$ cat config.mk
export PLATFORM = ihp-sg13g2
export DESIGN_NAME = muldiv_sequencer_flat
export DESIGN_NICKNAME = d
export VERILOG_FILES = /design/src/rtl/muldiv_sequencer_if.sv /design/src/rtl/muldiv_sequencer.sv /design/src/flat_wrapper.sv
export SDC_FILE = /design/constraint.sdc
export NUM_CORES = 1
export LEC_CHECK = 0
export BUFFER_PORTS_ARGS = -buffer_cell sg13g2_buf_2
export CORE_UTILIZATION = 50
export CTS_CLUSTER_DIAMETER = 40
export CTS_CLUSTER_SIZE = 8
export DETAILED_ROUTE_END_ITERATION = 7
export PLACE_DENSITY = 0.65
export REMOVE_ABC_BUFFERS = 1
export SYNTH_ARGS = -nofsm -noshare
export SYNTH_HDL_FRONTEND = slang
export SYNTH_SLANG_ARGS = --single-unit
$ cat constraint.sdc
create_clock -name clk -period 4.2 [get_ports clk]
set_input_delay 0.63 -clock clk [delete_from_list [all_inputs] [get_ports clk]]
set_output_delay 0.63 -clock clk [all_outputs]
set_load 0.02 [all_outputs]
$ cat src/rtl/muldiv_sequencer_if.sv
// Handshake bundle between the EX stage and the iterative mul/div engine.
// Latency: none (wires only).
// Backpressure: engine drives stall = start & ~result_valid; EX holds start/operands while stalled.
//   start, op, left_operand, right_operand, flush : EX stage -> engine
//   busy, stall, result_valid, result             : engine -> EX stage
interface muldiv_sequencer_if #(
  parameter int DATA_WIDTH = 32
);
  logic                  start;
  logic [2:0]            op;
  logic [DATA_WIDTH-1:0] left_operand;
  logic [DATA_WIDTH-1:0] right_operand;
  logic                  flush;
  logic                  busy;
  logic                  stall;
  logic                  result_valid;
  logic [DATA_WIDTH-1:0] result;

  // Pipeline (EX stage) side.
  modport master (
    output start, op, left_operand, right_operand, flush,
    input  busy, stall, result_valid, result
  );

  // Engine side.
  modport slave (
    input  start, op, left_operand, right_operand, flush,
    output busy, stall, result_valid, result
  );
endinterface

$ cat src/rtl/muldiv_sequencer.sv
// Iterative RV32M multiply/divide engine: one shared shift-add / restoring-subtract datapath.
// Latency: accept at edge k -> result_valid high after edge k+DATA_WIDTH+1; divide special cases after edge k+1.
// Backpressure: stall = start & ~result_valid freezes IF/ID/EX; flush aborts anything short of DONE.
//   clk, rst (sync, active-low) are plain ports; everything else travels on the muldiv_sequencer_if slave modport.
//   busy = FSM not idle, result is registered and holds until the next result_valid pulse.
module muldiv_sequencer #(
  parameter int DATA_WIDTH = 32
) (
  input logic               clk,
  input logic               rst,
  muldiv_sequencer_if.slave bus
);

  localparam int W  = DATA_WIDTH;
  localparam int CW = (DATA_WIDTH > 1) ? $clog2(DATA_WIDTH) : 1;
  localparam logic [CW-1:0] LAST = CW'(DATA_WIDTH - 1);

  localparam logic [2:0] OP_MUL    = 3'd0;
  localparam logic [2:0] OP_MULH   = 3'd1;
  localparam logic [2:0] OP_MULHSU = 3'd2;
  localparam logic [2:0] OP_MULHU  = 3'd3;
  localparam logic [2:0] OP_DIV    = 3'd4;
  localparam logic [2:0] OP_DIVU   = 3'd5;
  localparam logic [2:0] OP_REM    = 3'd6;

  localparam logic [W-1:0] MOST_NEG = {1'b1, {(W-1){1'b0}}};

  typedef enum logic [1:0] {
    S_IDLE,
    S_CALC,
    S_FIX,
    S_DONE
  } state_t;

  state_t         state;
  logic [CW-1:0]  cnt;
  logic [2:0]     op_q;
  logic [2*W-1:0] acc;         // {product hi, product lo} or {remainder, quotient}
  logic [W-1:0]   a_sh;        // multiplier (shifts right) or dividend (shifts left)
  logic [W-1:0]   b_mag;       // multiplicand or divisor magnitude
  logic           neg_q;       // product / quotient must be negated
  logic           neg_rem_q;   // remainder must be negated
  logic           special_q;
  logic [W-1:0]   spec_val_q;
  logic           result_valid_q;
  logic [W-1:0]   result_q;

  // ---------------------------------------------------------------------------
  // Accept-time decode: operand magnitudes, sign flags and special-case bypass.
  // ---------------------------------------------------------------------------
  logic         a_signed;
  logic         b_signed;
  logic         a_neg;
  logic         b_neg;
  logic [W-1:0] a_mag;
  logic [W-1:0] b_mag_in;
  logic         is_div;
  logic         div_zero;
  logic         div_ovf;
  logic         special;
  logic [W-1:0] spec_val;

  // MUL is treated as signed x signed: the low word is identical either way.
  assign a_signed = (bus.op == OP_MUL) || (bus.op == OP_MULH) || (bus.op == OP_MULHSU) ||
                    (bus.op == OP_DIV) || (bus.op == OP_REM);
  assign b_signed = (bus.op == OP_MUL) || (bus.op == OP_MULH) ||
                    (bus.op == OP_DIV) || (bus.op == OP_REM);

  assign a_neg    = a_signed & bus.left_operand[W-1];
  assign b_neg    = b_signed & bus.right_operand[W-1];
  // Negating the most-negative value yields the same bit pattern, which is the
  // correct unsigned magnitude 2^(W-1).
  assign a_mag    = a_neg ? -bus.left_operand  : bus.left_operand;
  assign b_mag_in = b_neg ? -bus.right_operand : bus.right_operand;

  assign is_div   = bus.op[2];
  assign div_zero = is_div && (bus.right_operand == '0);
  assign div_ovf  = ((bus.op == OP_DIV) || (bus.op == OP_REM)) &&
                    (bus.left_operand == MOST_NEG) && (bus.right_operand == '1);
  assign special  = div_zero || div_ovf;

  // op[1] separates remainder ops (REM/REMU) from quotient ops (DIV/DIVU).
  always_comb begin
    spec_val = '0;
    if (div_zero) begin
      spec_val = bus.op[1] ? bus.left_operand : '1;
    end else if (div_ovf) begin
      spec_val = bus.op[1] ? '0 : MOST_NEG;
    end
  end

  // ---------------------------------------------------------------------------
  // One iteration of the shared datapath.
  // ---------------------------------------------------------------------------
  logic [W:0] mul_sum;
  logic [W:0] rem_sh;
  logic [W:0] div_diff;
  logic       borrow;

  assign mul_sum  = {1'b0, acc[2*W-1:W]} + (a_sh[0] ? {1'b0, b_mag} : '0);
  assign rem_sh   = {acc[2*W-1:W], a_sh[W-1]};
  assign div_diff = rem_sh - {1'b0, b_mag};
  // The partial remainder is always below the divisor, so the shifted value is
  // below twice the divisor and the top bit of the difference is the borrow.
  assign borrow   = div_diff[W];

  // ---------------------------------------------------------------------------
  // Sign fix-up and word select.
  // ---------------------------------------------------------------------------
  logic [2*W-1:0] prod_fix;
  logic [W-1:0]   quo;
  logic [W-1:0]   rem;
  logic [W-1:0]   fix_val;

  assign prod_fix = neg_q ? -acc : acc;
  assign quo      = acc[W-1:0];
  assign rem      = acc[2*W-1:W];

  always_comb begin
    fix_val = '0;
    if (special_q) begin
      fix_val = spec_val_q;
    end else begin
      case (op_q)
        OP_MUL:                       fix_val = prod_fix[W-1:0];
        OP_MULH, OP_MULHSU, OP_MULHU: fix_val = prod_fix[2*W-1:W];
        OP_DIV, OP_DIVU:              fix_val = neg_q ? -quo : quo;
        default:                      fix_val = neg_rem_q ? -rem : rem;
      endcase
    end
  end

  // ---------------------------------------------------------------------------
  // Controller and datapath registers.
  // ---------------------------------------------------------------------------
  always_ff @(posedge clk) begin
    if (!rst) begin
      state          <= S_IDLE;
      cnt            <= '0;
      op_q           <= '0;
      acc            <= '0;
      a_sh           <= '0;
      b_mag          <= '0;
      neg_q          <= 1'b0;
      neg_rem_q      <= 1'b0;
      special_q      <= 1'b0;
      spec_val_q     <= '0;
      result_valid_q <= 1'b0;
      result_q       <= '0;
    end else begin
      result_valid_q <= 1'b0;
      case (state)
        S_IDLE: begin
          if (bus.start && !bus.flush) begin
            op_q       <= bus.op;
            acc        <= '0;
            a_sh       <= a_mag;
            b_mag      <= b_mag_in;
            neg_q      <= a_neg ^ b_neg;
            neg_rem_q  <= a_neg;
            special_q  <= special;
            spec_val_q <= spec_val;
            cnt        <= '0;
            state      <= special ? S_FIX : S_CALC;
          end
        end

        S_CALC: begin
          if (bus.flush) begin
            state <= S_IDLE;
          end else begin
            if (!op_q[2]) begin
              acc  <= {mul_sum, acc[W-1:1]};
              a_sh <= a_sh >> 1;
            end else begin
              acc  <= {(borrow ? rem_sh[W-1:0] : div_diff[W-1:0]), acc[W-2:0], ~borrow};
              a_sh <= a_sh << 1;
            end
            cnt <= cnt + CW'(1);
            if (cnt == LAST) begin
              state <= S_FIX;
            end
          end
        end

        S_FIX: begin
          if (bus.flush) begin
            state <= S_IDLE;
          end else begin
            result_q       <= fix_val;
            result_valid_q <= 1'b1;
            state          <= S_DONE;
          end
        end

        // The pulse completes even under flush; the pipeline discards it.
        S_DONE: state <= S_IDLE;

        default: state <= S_IDLE;
      endcase
    end
  end

  assign bus.busy         = (state != S_IDLE);
  assign bus.stall        = bus.start & ~result_valid_q;
  assign bus.result_valid = result_valid_q;
  assign bus.result       = result_q;

endmodule

$ cat src/flat_wrapper.sv
// flat-port wrapper written by rule: the top's interface ports become plain ports
module muldiv_sequencer_flat 
#(
  parameter int DATA_WIDTH = 32
)
  (clk, rst, bus_start, bus_op, bus_left_operand, bus_right_operand, bus_flush, bus_busy, bus_stall, bus_result_valid, bus_result);
  muldiv_sequencer_if #(.DATA_WIDTH(DATA_WIDTH)) bus_i ();
  input logic clk;
  input logic rst;
  input wire logic [$bits(bus_i.start)-1:0] bus_start;
  input wire logic [$bits(bus_i.op)-1:0] bus_op;
  input wire logic [$bits(bus_i.left_operand)-1:0] bus_left_operand;
  input wire logic [$bits(bus_i.right_operand)-1:0] bus_right_operand;
  input wire logic [$bits(bus_i.flush)-1:0] bus_flush;
  output wire logic [$bits(bus_i.busy)-1:0] bus_busy;
  output wire logic [$bits(bus_i.stall)-1:0] bus_stall;
  output wire logic [$bits(bus_i.result_valid)-1:0] bus_result_valid;
  output wire logic [$bits(bus_i.result)-1:0] bus_result;
  assign bus_i.start = bus_start;
  assign bus_i.op = bus_op;
  assign bus_i.left_operand = bus_left_operand;
  assign bus_i.right_operand = bus_right_operand;
  assign bus_i.flush = bus_flush;
  assign bus_busy = bus_i.busy;
  assign bus_stall = bus_i.stall;
  assign bus_result_valid = bus_i.result_valid;
  assign bus_result = bus_i.result;
  muldiv_sequencer #(.DATA_WIDTH(DATA_WIDTH)) u_core (.clk(clk), .rst(rst), .bus(bus_i));
endmodule
# Yosys cells after proc, flatten, opt, wreduce, memory -nomap -nowiden
# Index checks and enable logic that the tools add are counted.
# Widths: inputs -> output; s select.
# totals
output_inout_bits,35
register_bits,206
inputBits,71
elab_cells,102
# classes
bitwise,7
add_sub_neg,8
muxes,31
n_reduce_logical,26
eq_ne,18
# ops
op,n
$mux 32,14
$mux 64,4
$neg 32->32,4
$pmux 64 s2,1
$pmux 32 s3,1
$eq 32x32->1 const B,2
$neg 64->64,1
$pmux 32 s2,1
$add 32x33->33,1
$sub 33x32->33,1
$logic_not 32->1,1
$eq 3x3->1 const B,4
$mux 2,5
$mux 5,2
$pmux 5 s2,1
$eq 3x2->1 const B,3
$logic_or 1x1->1,8
$pmux 2 s4,1
$reduce_and 2->1,4
$eq 3x1->1 const B,2
$logic_not 3->1,2
$add 5x1->5 const B,1
$eq 5x5->1 const B,1
$eq 2x2->1 const B,2
other kinds (15),23

# Logic depth before layout (Yosys ltp)
# depth
ltp_word,9
depth_mapped,20
depth_no_buf,13

# Worst setup path after synthesis
# No wires, ideal clock.
# synth_timing
path_kind,input-to-reg
from,in bus_right_operand[0]
to,reg u_core.state[1]
setup_slack_ns,1.517
setup_ns,0.121
stages,18
arrival_ns,2.562
n_path_buf,5
t_required_ns,4.079
path_cell_list,buf_4 > nor4_2 > and4_1 > buf_2 > nand4_1 > nor4_2 > nand3b_1 > nor3_2 > buf_8 > nand3_1 > buf_4 > nor4_2 > nand3b_1 > buf_4 > nor2b_2 > o21ai_1 > o21ai_1 > nor2_1
# synth_via
elab_chain_len,6
elab_cells_between_ends,8
cone_classes,eq/ne: 1; mux: 3; reduce/logical: 4
# synth_lines
item,line_no,rtl
"start, declared",flat_wrapper.sv:13,input wire logic [$bits(bus_i.right_operand)-1:0] bus_right_operand;
$eq 32x32->1 / $logic_not 32->1 (equally long branches),"muldiv_sequencer.sv:79, muldiv_sequencer.sv:77",
$logic_and 1x1->1 (on tied branches),"muldiv_sequencer.sv:79, muldiv_sequencer.sv:77",
$logic_or 1x1->1 *,muldiv_sequencer.sv:80,assign special = div_zero || div_ovf;
$mux 2 *,muldiv_sequencer.sv:164,state <= special ? S_FIX : S_CALC;
$mux 2 *,muldiv_sequencer.sv:154,if (bus.start && !bus.flush) begin
$pmux 2 s4 *,muldiv_sequencer.sv:152,case (state)
"end signal, assigned",muldiv_sequencer.sv:164,
"end, declared",muldiv_sequencer.sv:35,state_t state;
# Every way passes the cells marked *; elsewhere a longest branch is shown, timed or not. The select of a mux whose other input is x is not followed.
# A chain may end at the register's enable or synchronous reset.

# Worst setup path after layout
# layout_timing
from,reg u_core.acc[33]
to,reg u_core.acc[41]
# layout_via
elab_chain_len,5
elab_cells_between_ends,6
cone_classes,add/sub: 2; mux: 4
# layout_lines
item,line_no,rtl
"start, declared",muldiv_sequencer.sv:38,logic [2*W-1:0] acc;
"start signal, assigned",muldiv_sequencer.sv:173,"acc <= {mul_sum, acc[W-1:1]};"
"start signal, assigned",muldiv_sequencer.sv:176,"acc <= {(borrow ? rem_sh[W-1:0] : div_diff[W-1:0]), acc[W-2:0], ~borrow};"
$sub 33x32->33,muldiv_sequencer.sv:102,"assign div_diff = rem_sh - {1'b0, b_mag};"
$mux 32,muldiv_sequencer.sv:176,
$mux 64 *,muldiv_sequencer.sv:172,if (!op_q[2]) begin
$mux 64 *,muldiv_sequencer.sv:169,if (bus.flush) begin
$pmux 64 s2 *,muldiv_sequencer.sv:152,
# Marked as above.

==> results.sh <==
export IMPL_status="finished with violations"
export IMPL_violations="fanout limit"
export IMPL_drive_above_1_share_pct=7.021
export IMPL_syn_avg_cell_area_um2=12.21
export IMPL_cp_arrival_ns=3.70
export IMPL_setup_worst_path_start="u_core.acc[33]$_SDFFE_PN0P_"
export IMPL_synth_top_cell_by_area="dfrbpq_1"
export IMPL_synth_distinct_cells=37
export IMPL_clkSinkCount=206
export IMPL_fin_crit_sh_pct=81.88
export IMPL_ys_ff_latch=206
export IMPL_wire_per_inst_um=28.78
export IMPL_grtUsageTotal_pct=13.26
export IMPL_seq_power_share_pct=37.0
export IMPL_tightest_slew_ns=0.6126
export IMPL_drt_initial_drc_count=1431
export IMPL_slew_headroom_pct=75.57
export IMPL_start_util_pct=51.06
export IMPL_synthCells=2889
export IMPL_setup_worst_path_start_class="flop"
export IMPL_yosys_warnings=1
export IMPL_switching_power_mw=1.483
export IMPL_cts_resized=0
export IMPL_vias=20670
export IMPL_antenna_cells=0
export IMPL_htree_levels=4
export IMPL_required_ns=4.46
export IMPL_cp_end_kind="flop"
export IMPL_cap_viol_max_count=0
export IMPL_grt_setup_unrepaired="no"
export IMPL_highest_layer="Metal5"
export IMPL_worst_hold_slack_ns=0.2956
export IMPL_grt_start_max_net_pins=17
export IMPL_grt_pass1_wl_mm=140.9
export IMPL_finalHoldViolCount=0
export IMPL_regToRegSetupSlack_ns=0.76
export IMPL_metal2Wirelength_mm=42.96
export IMPL_power_leakage_nw=1978
export IMPL_totalWireLength_mm=92.65
export IMPL_synth_most_common_cell="nor2_1"
export IMPL_synth_area_leaders="dfrbpq_1 (29%), nor2_1 (8.0%), o21ai_1 (7.4%)"
export IMPL_clock_skew_final_ns=0.01014
export IMPL_max_vdd_ir_drop_mv=6.754
export IMPL_antenna_found_initial=0
export IMPL_yosysSeqAreaShare_pct=28.60
export IMPL_drv_fanout=1
export IMPL_post_dp_hpwl_mm=74.39
export IMPL_firstDrtPassIters=5
export IMPL_p_per_area_mw_per_mm2=183.5
export IMPL_die_area_mm2=0.09039
export IMPL_clkTransAtPathRegs_ns=0.02
export IMPL_core_area_mm2=0.06911
export IMPL_power_mw=7.481
export IMPL_cts_tree="done"
export IMPL_wl_metal4_mm=5.995
export IMPL_power_frac_comb_pct=8.3
export IMPL_synth_top_area_share_pct=28.60
export IMPL_final_max_slew_viol_count=0
export IMPL_overflow=0
export IMPL_viasPerCell=6.421
export IMPL_min_path_type="reg2reg"
export IMPL_critical_path_endpoint="u_core.acc[41]$_SDFFE_PN0P_"
export IMPL_clk_latency_ns=0.41
export IMPL_tns_ns=0
export IMPL_syn_cell_area_mm2=0.03528
export IMPL_worstRegToRegCells=15
export IMPL_syn2layout_area_growth_pct=15.52
export IMPL_numPortBuffers=105
export IMPL_min_path_cells=2
export IMPL_ios=106
export IMPL_die_h_um=300.7
export IMPL_nets=3249
export IMPL_finalSetupViolCount=0
export IMPL_switching_share_pct=19.82
export IMPL_r2r_end="u_core.acc[41]$_SDFFE_PN0P_"
export IMPL_grt_pass1_vias=20220
export IMPL_nWellTaps=0
export IMPL_rows=69
export IMPL_synth_common_cells="nor2_1 (390), buf_1 (298), o21ai_1 (288)"
export IMPL_cts_buffer_depth=3
export IMPL_finalWorstPathRequiredPeriod_ns=3.439
export IMPL_metal3_length_mm=43.61
export IMPL_clkPwrFrac_pct=54.7
export IMPL_crit_fanout=8
export IMPL_die_w_um=300.7
export IMPL_hold_buffers=0
export IMPL_max_freq_mhz=290.8
export IMPL_cts_setup_buffers=0
export IMPL_cts_buffers=75
export IMPL_globalplace_congestion=0.5295
export IMPL_critical_path_class="reg2reg"
export IMPL_intPower_mw=5.996
export IMPL_r2r_start="u_core.acc[33]$_SDFFE_PN0P_"
export IMPL_route_detailed_drc=0
export IMPL_ys_dominant_reg_cell="dfrbpq_1"
export IMPL_ant_nets=0
export IMPL_cts_root_buf="buf_8"
==> worst min-delay path by stage <==
stage                                            start                                  to  slack [ns]
detailed placement  u_core.bus.result[28]$_SDFFE_PN0P_  u_core.bus.result[28]$_SDFFE_PN0P_        0.29
global route        u_core.spec_val_q[31]$_SDFFE_PN0P_  u_core.spec_val_q[31]$_SDFFE_PN0P_        0.31
finish              u_core.bus.result[28]$_SDFFE_PN0P_  u_core.bus.result[28]$_SDFFE_PN0P_        0.30
global placement     u_core.bus.result[2]$_SDFFE_PN0P_   u_core.bus.result[2]$_SDFFE_PN0P_        0.28
CTS                 u_core.bus.result[28]$_SDFFE_PN0P_  u_core.bus.result[28]$_SDFFE_PN0P_        0.29
floorplan           u_core.spec_val_q[31]$_SDFFE_PN0P_  u_core.spec_val_q[31]$_SDFFE_PN0P_        0.27
==> final cells by class <==
cell class              count  area (µm²)
clock buffers              93        4001
fillers                  3947       28340
flip-flops and latches    206       10090
inverters                  82       450.0
multi-input cells        2210       21490
tie cells                 206        1495
repair buffers            397        3072
clock inverters            25       166.9
==> stage by stage <==
stage	instance area (µm²)	setup slack [ns]	utilization, %	instances
2_1_floorplan	33520	0.5743	-	2704
3_3_place_gp	36590	0.6879	52.95	3101
3_5_place_dp	36590	0.4822	52.95	3101
4_1_cts	40760	0.8416	58.98	3219
5_1_grt	40760	0.4867	58.98	3219
6_report	40760	0.7611	58.98	3219
==> power groups by stage <==
stage                     registers (mW)  logic [mW]  clock network [mW]
after CTS                           2.77       0.609                4.10
after global placement              2.78       0.596                   0
after global routing                2.77       0.690                4.21
final                               2.77       0.623                4.09
after floorplan                     2.80       0.363                   0
after detailed placement            2.79       0.605                   0
==> worst max-delay path, stage by stage (launching register included) <==
cell and delay [ns]:
dfrbpq_1 0.28, buf_1 0.20, nor2b_1 0.06, a221oi_1 0.13
nand4_1 0.34, a21oi_1 0.19, a21o_1 0.25, a221oi_1 0.17
or4_1 0.28, a22oi_1 0.14, nor4_2 0.09, o21ai_1 0.50
buf_1 0.32, a21oi_1 0.13, xnor2_1 0.11, o21ai_1 0.10
==> cells by family after synthesis <==
| group | Yosys count | synth area share, % |
|---|---|---|
| AO/OA/AOI/OAI | 744 | 20.94 |
| XOR/XNOR | 241 | 9.915 |
| buffers and inverters | 472 | 10.49 |
| flip-flops | 206 | 28.60 |
| multiplexers | 16 | 0.8228 |
| other | 1 | 0.02057 |
| AND/OR/NAND/NOR | 1209 | 29.21 |
==> routing by layer <==
metal	up-vias	global-route usage [%]
Metal5	-	0
Metal4	10	0.8151
Metal3	849	22.49
Metal2	9494	30.46
Metal1	10320	-
==> sequential cells by signal, summed over array words and instances (netlist names) <==
name / flops
u_core.op_q: 3
u_core.state: 2
u_core.spec_val_q: 32
u_core.acc: 64
u_core.neg_rem_q: 1
u_core.cnt: 5
u_core.bus.result: 32
u_core.bus.result_valid: 1
u_core.a_sh: 32
u_core.neg_q: 1
u_core.special_q: 1
u_core.b_mag: 32
==> layout by cell type (no fill, tap or decap), drive strengths merged <==
| master | Yosys | routed |
|---|---|---|
| xnor2 | 178 | 178 |
| a21oi | 264 | 264 |
| a22oi | 96 | 96 |
| and3 | 17 | 17 |
| mux2 | 16 | 16 |
| or4 | 8 | 8 |
| nand4 | 25 | 25 |
| nand3 | 88 | 88 |
| nand2b | 61 | 61 |
| or3 | 12 | 12 |
| buf | 390 | 490 |
| xor2 | 63 | 63 |
| nor4 | 40 | 40 |
| nand2 | 242 | 242 |
| o21ai | 288 | 288 |
| nor2 | 392 | 392 |
| or2 | 36 | 36 |
| and4 | 6 | 6 |
| nor3 | 126 | 126 |
| a221oi | 63 | 63 |
| tiehi | 1 | 206 |
| nand3b | 21 | 21 |
| nor2b | 73 | 73 |
| inv | 82 | 107 |
| a21o | 33 | 33 |
| dfrbpq | 206 | 206 |
| and2 | 62 | 62 |
Note: power is estimated with default switching activity, not from simulation.
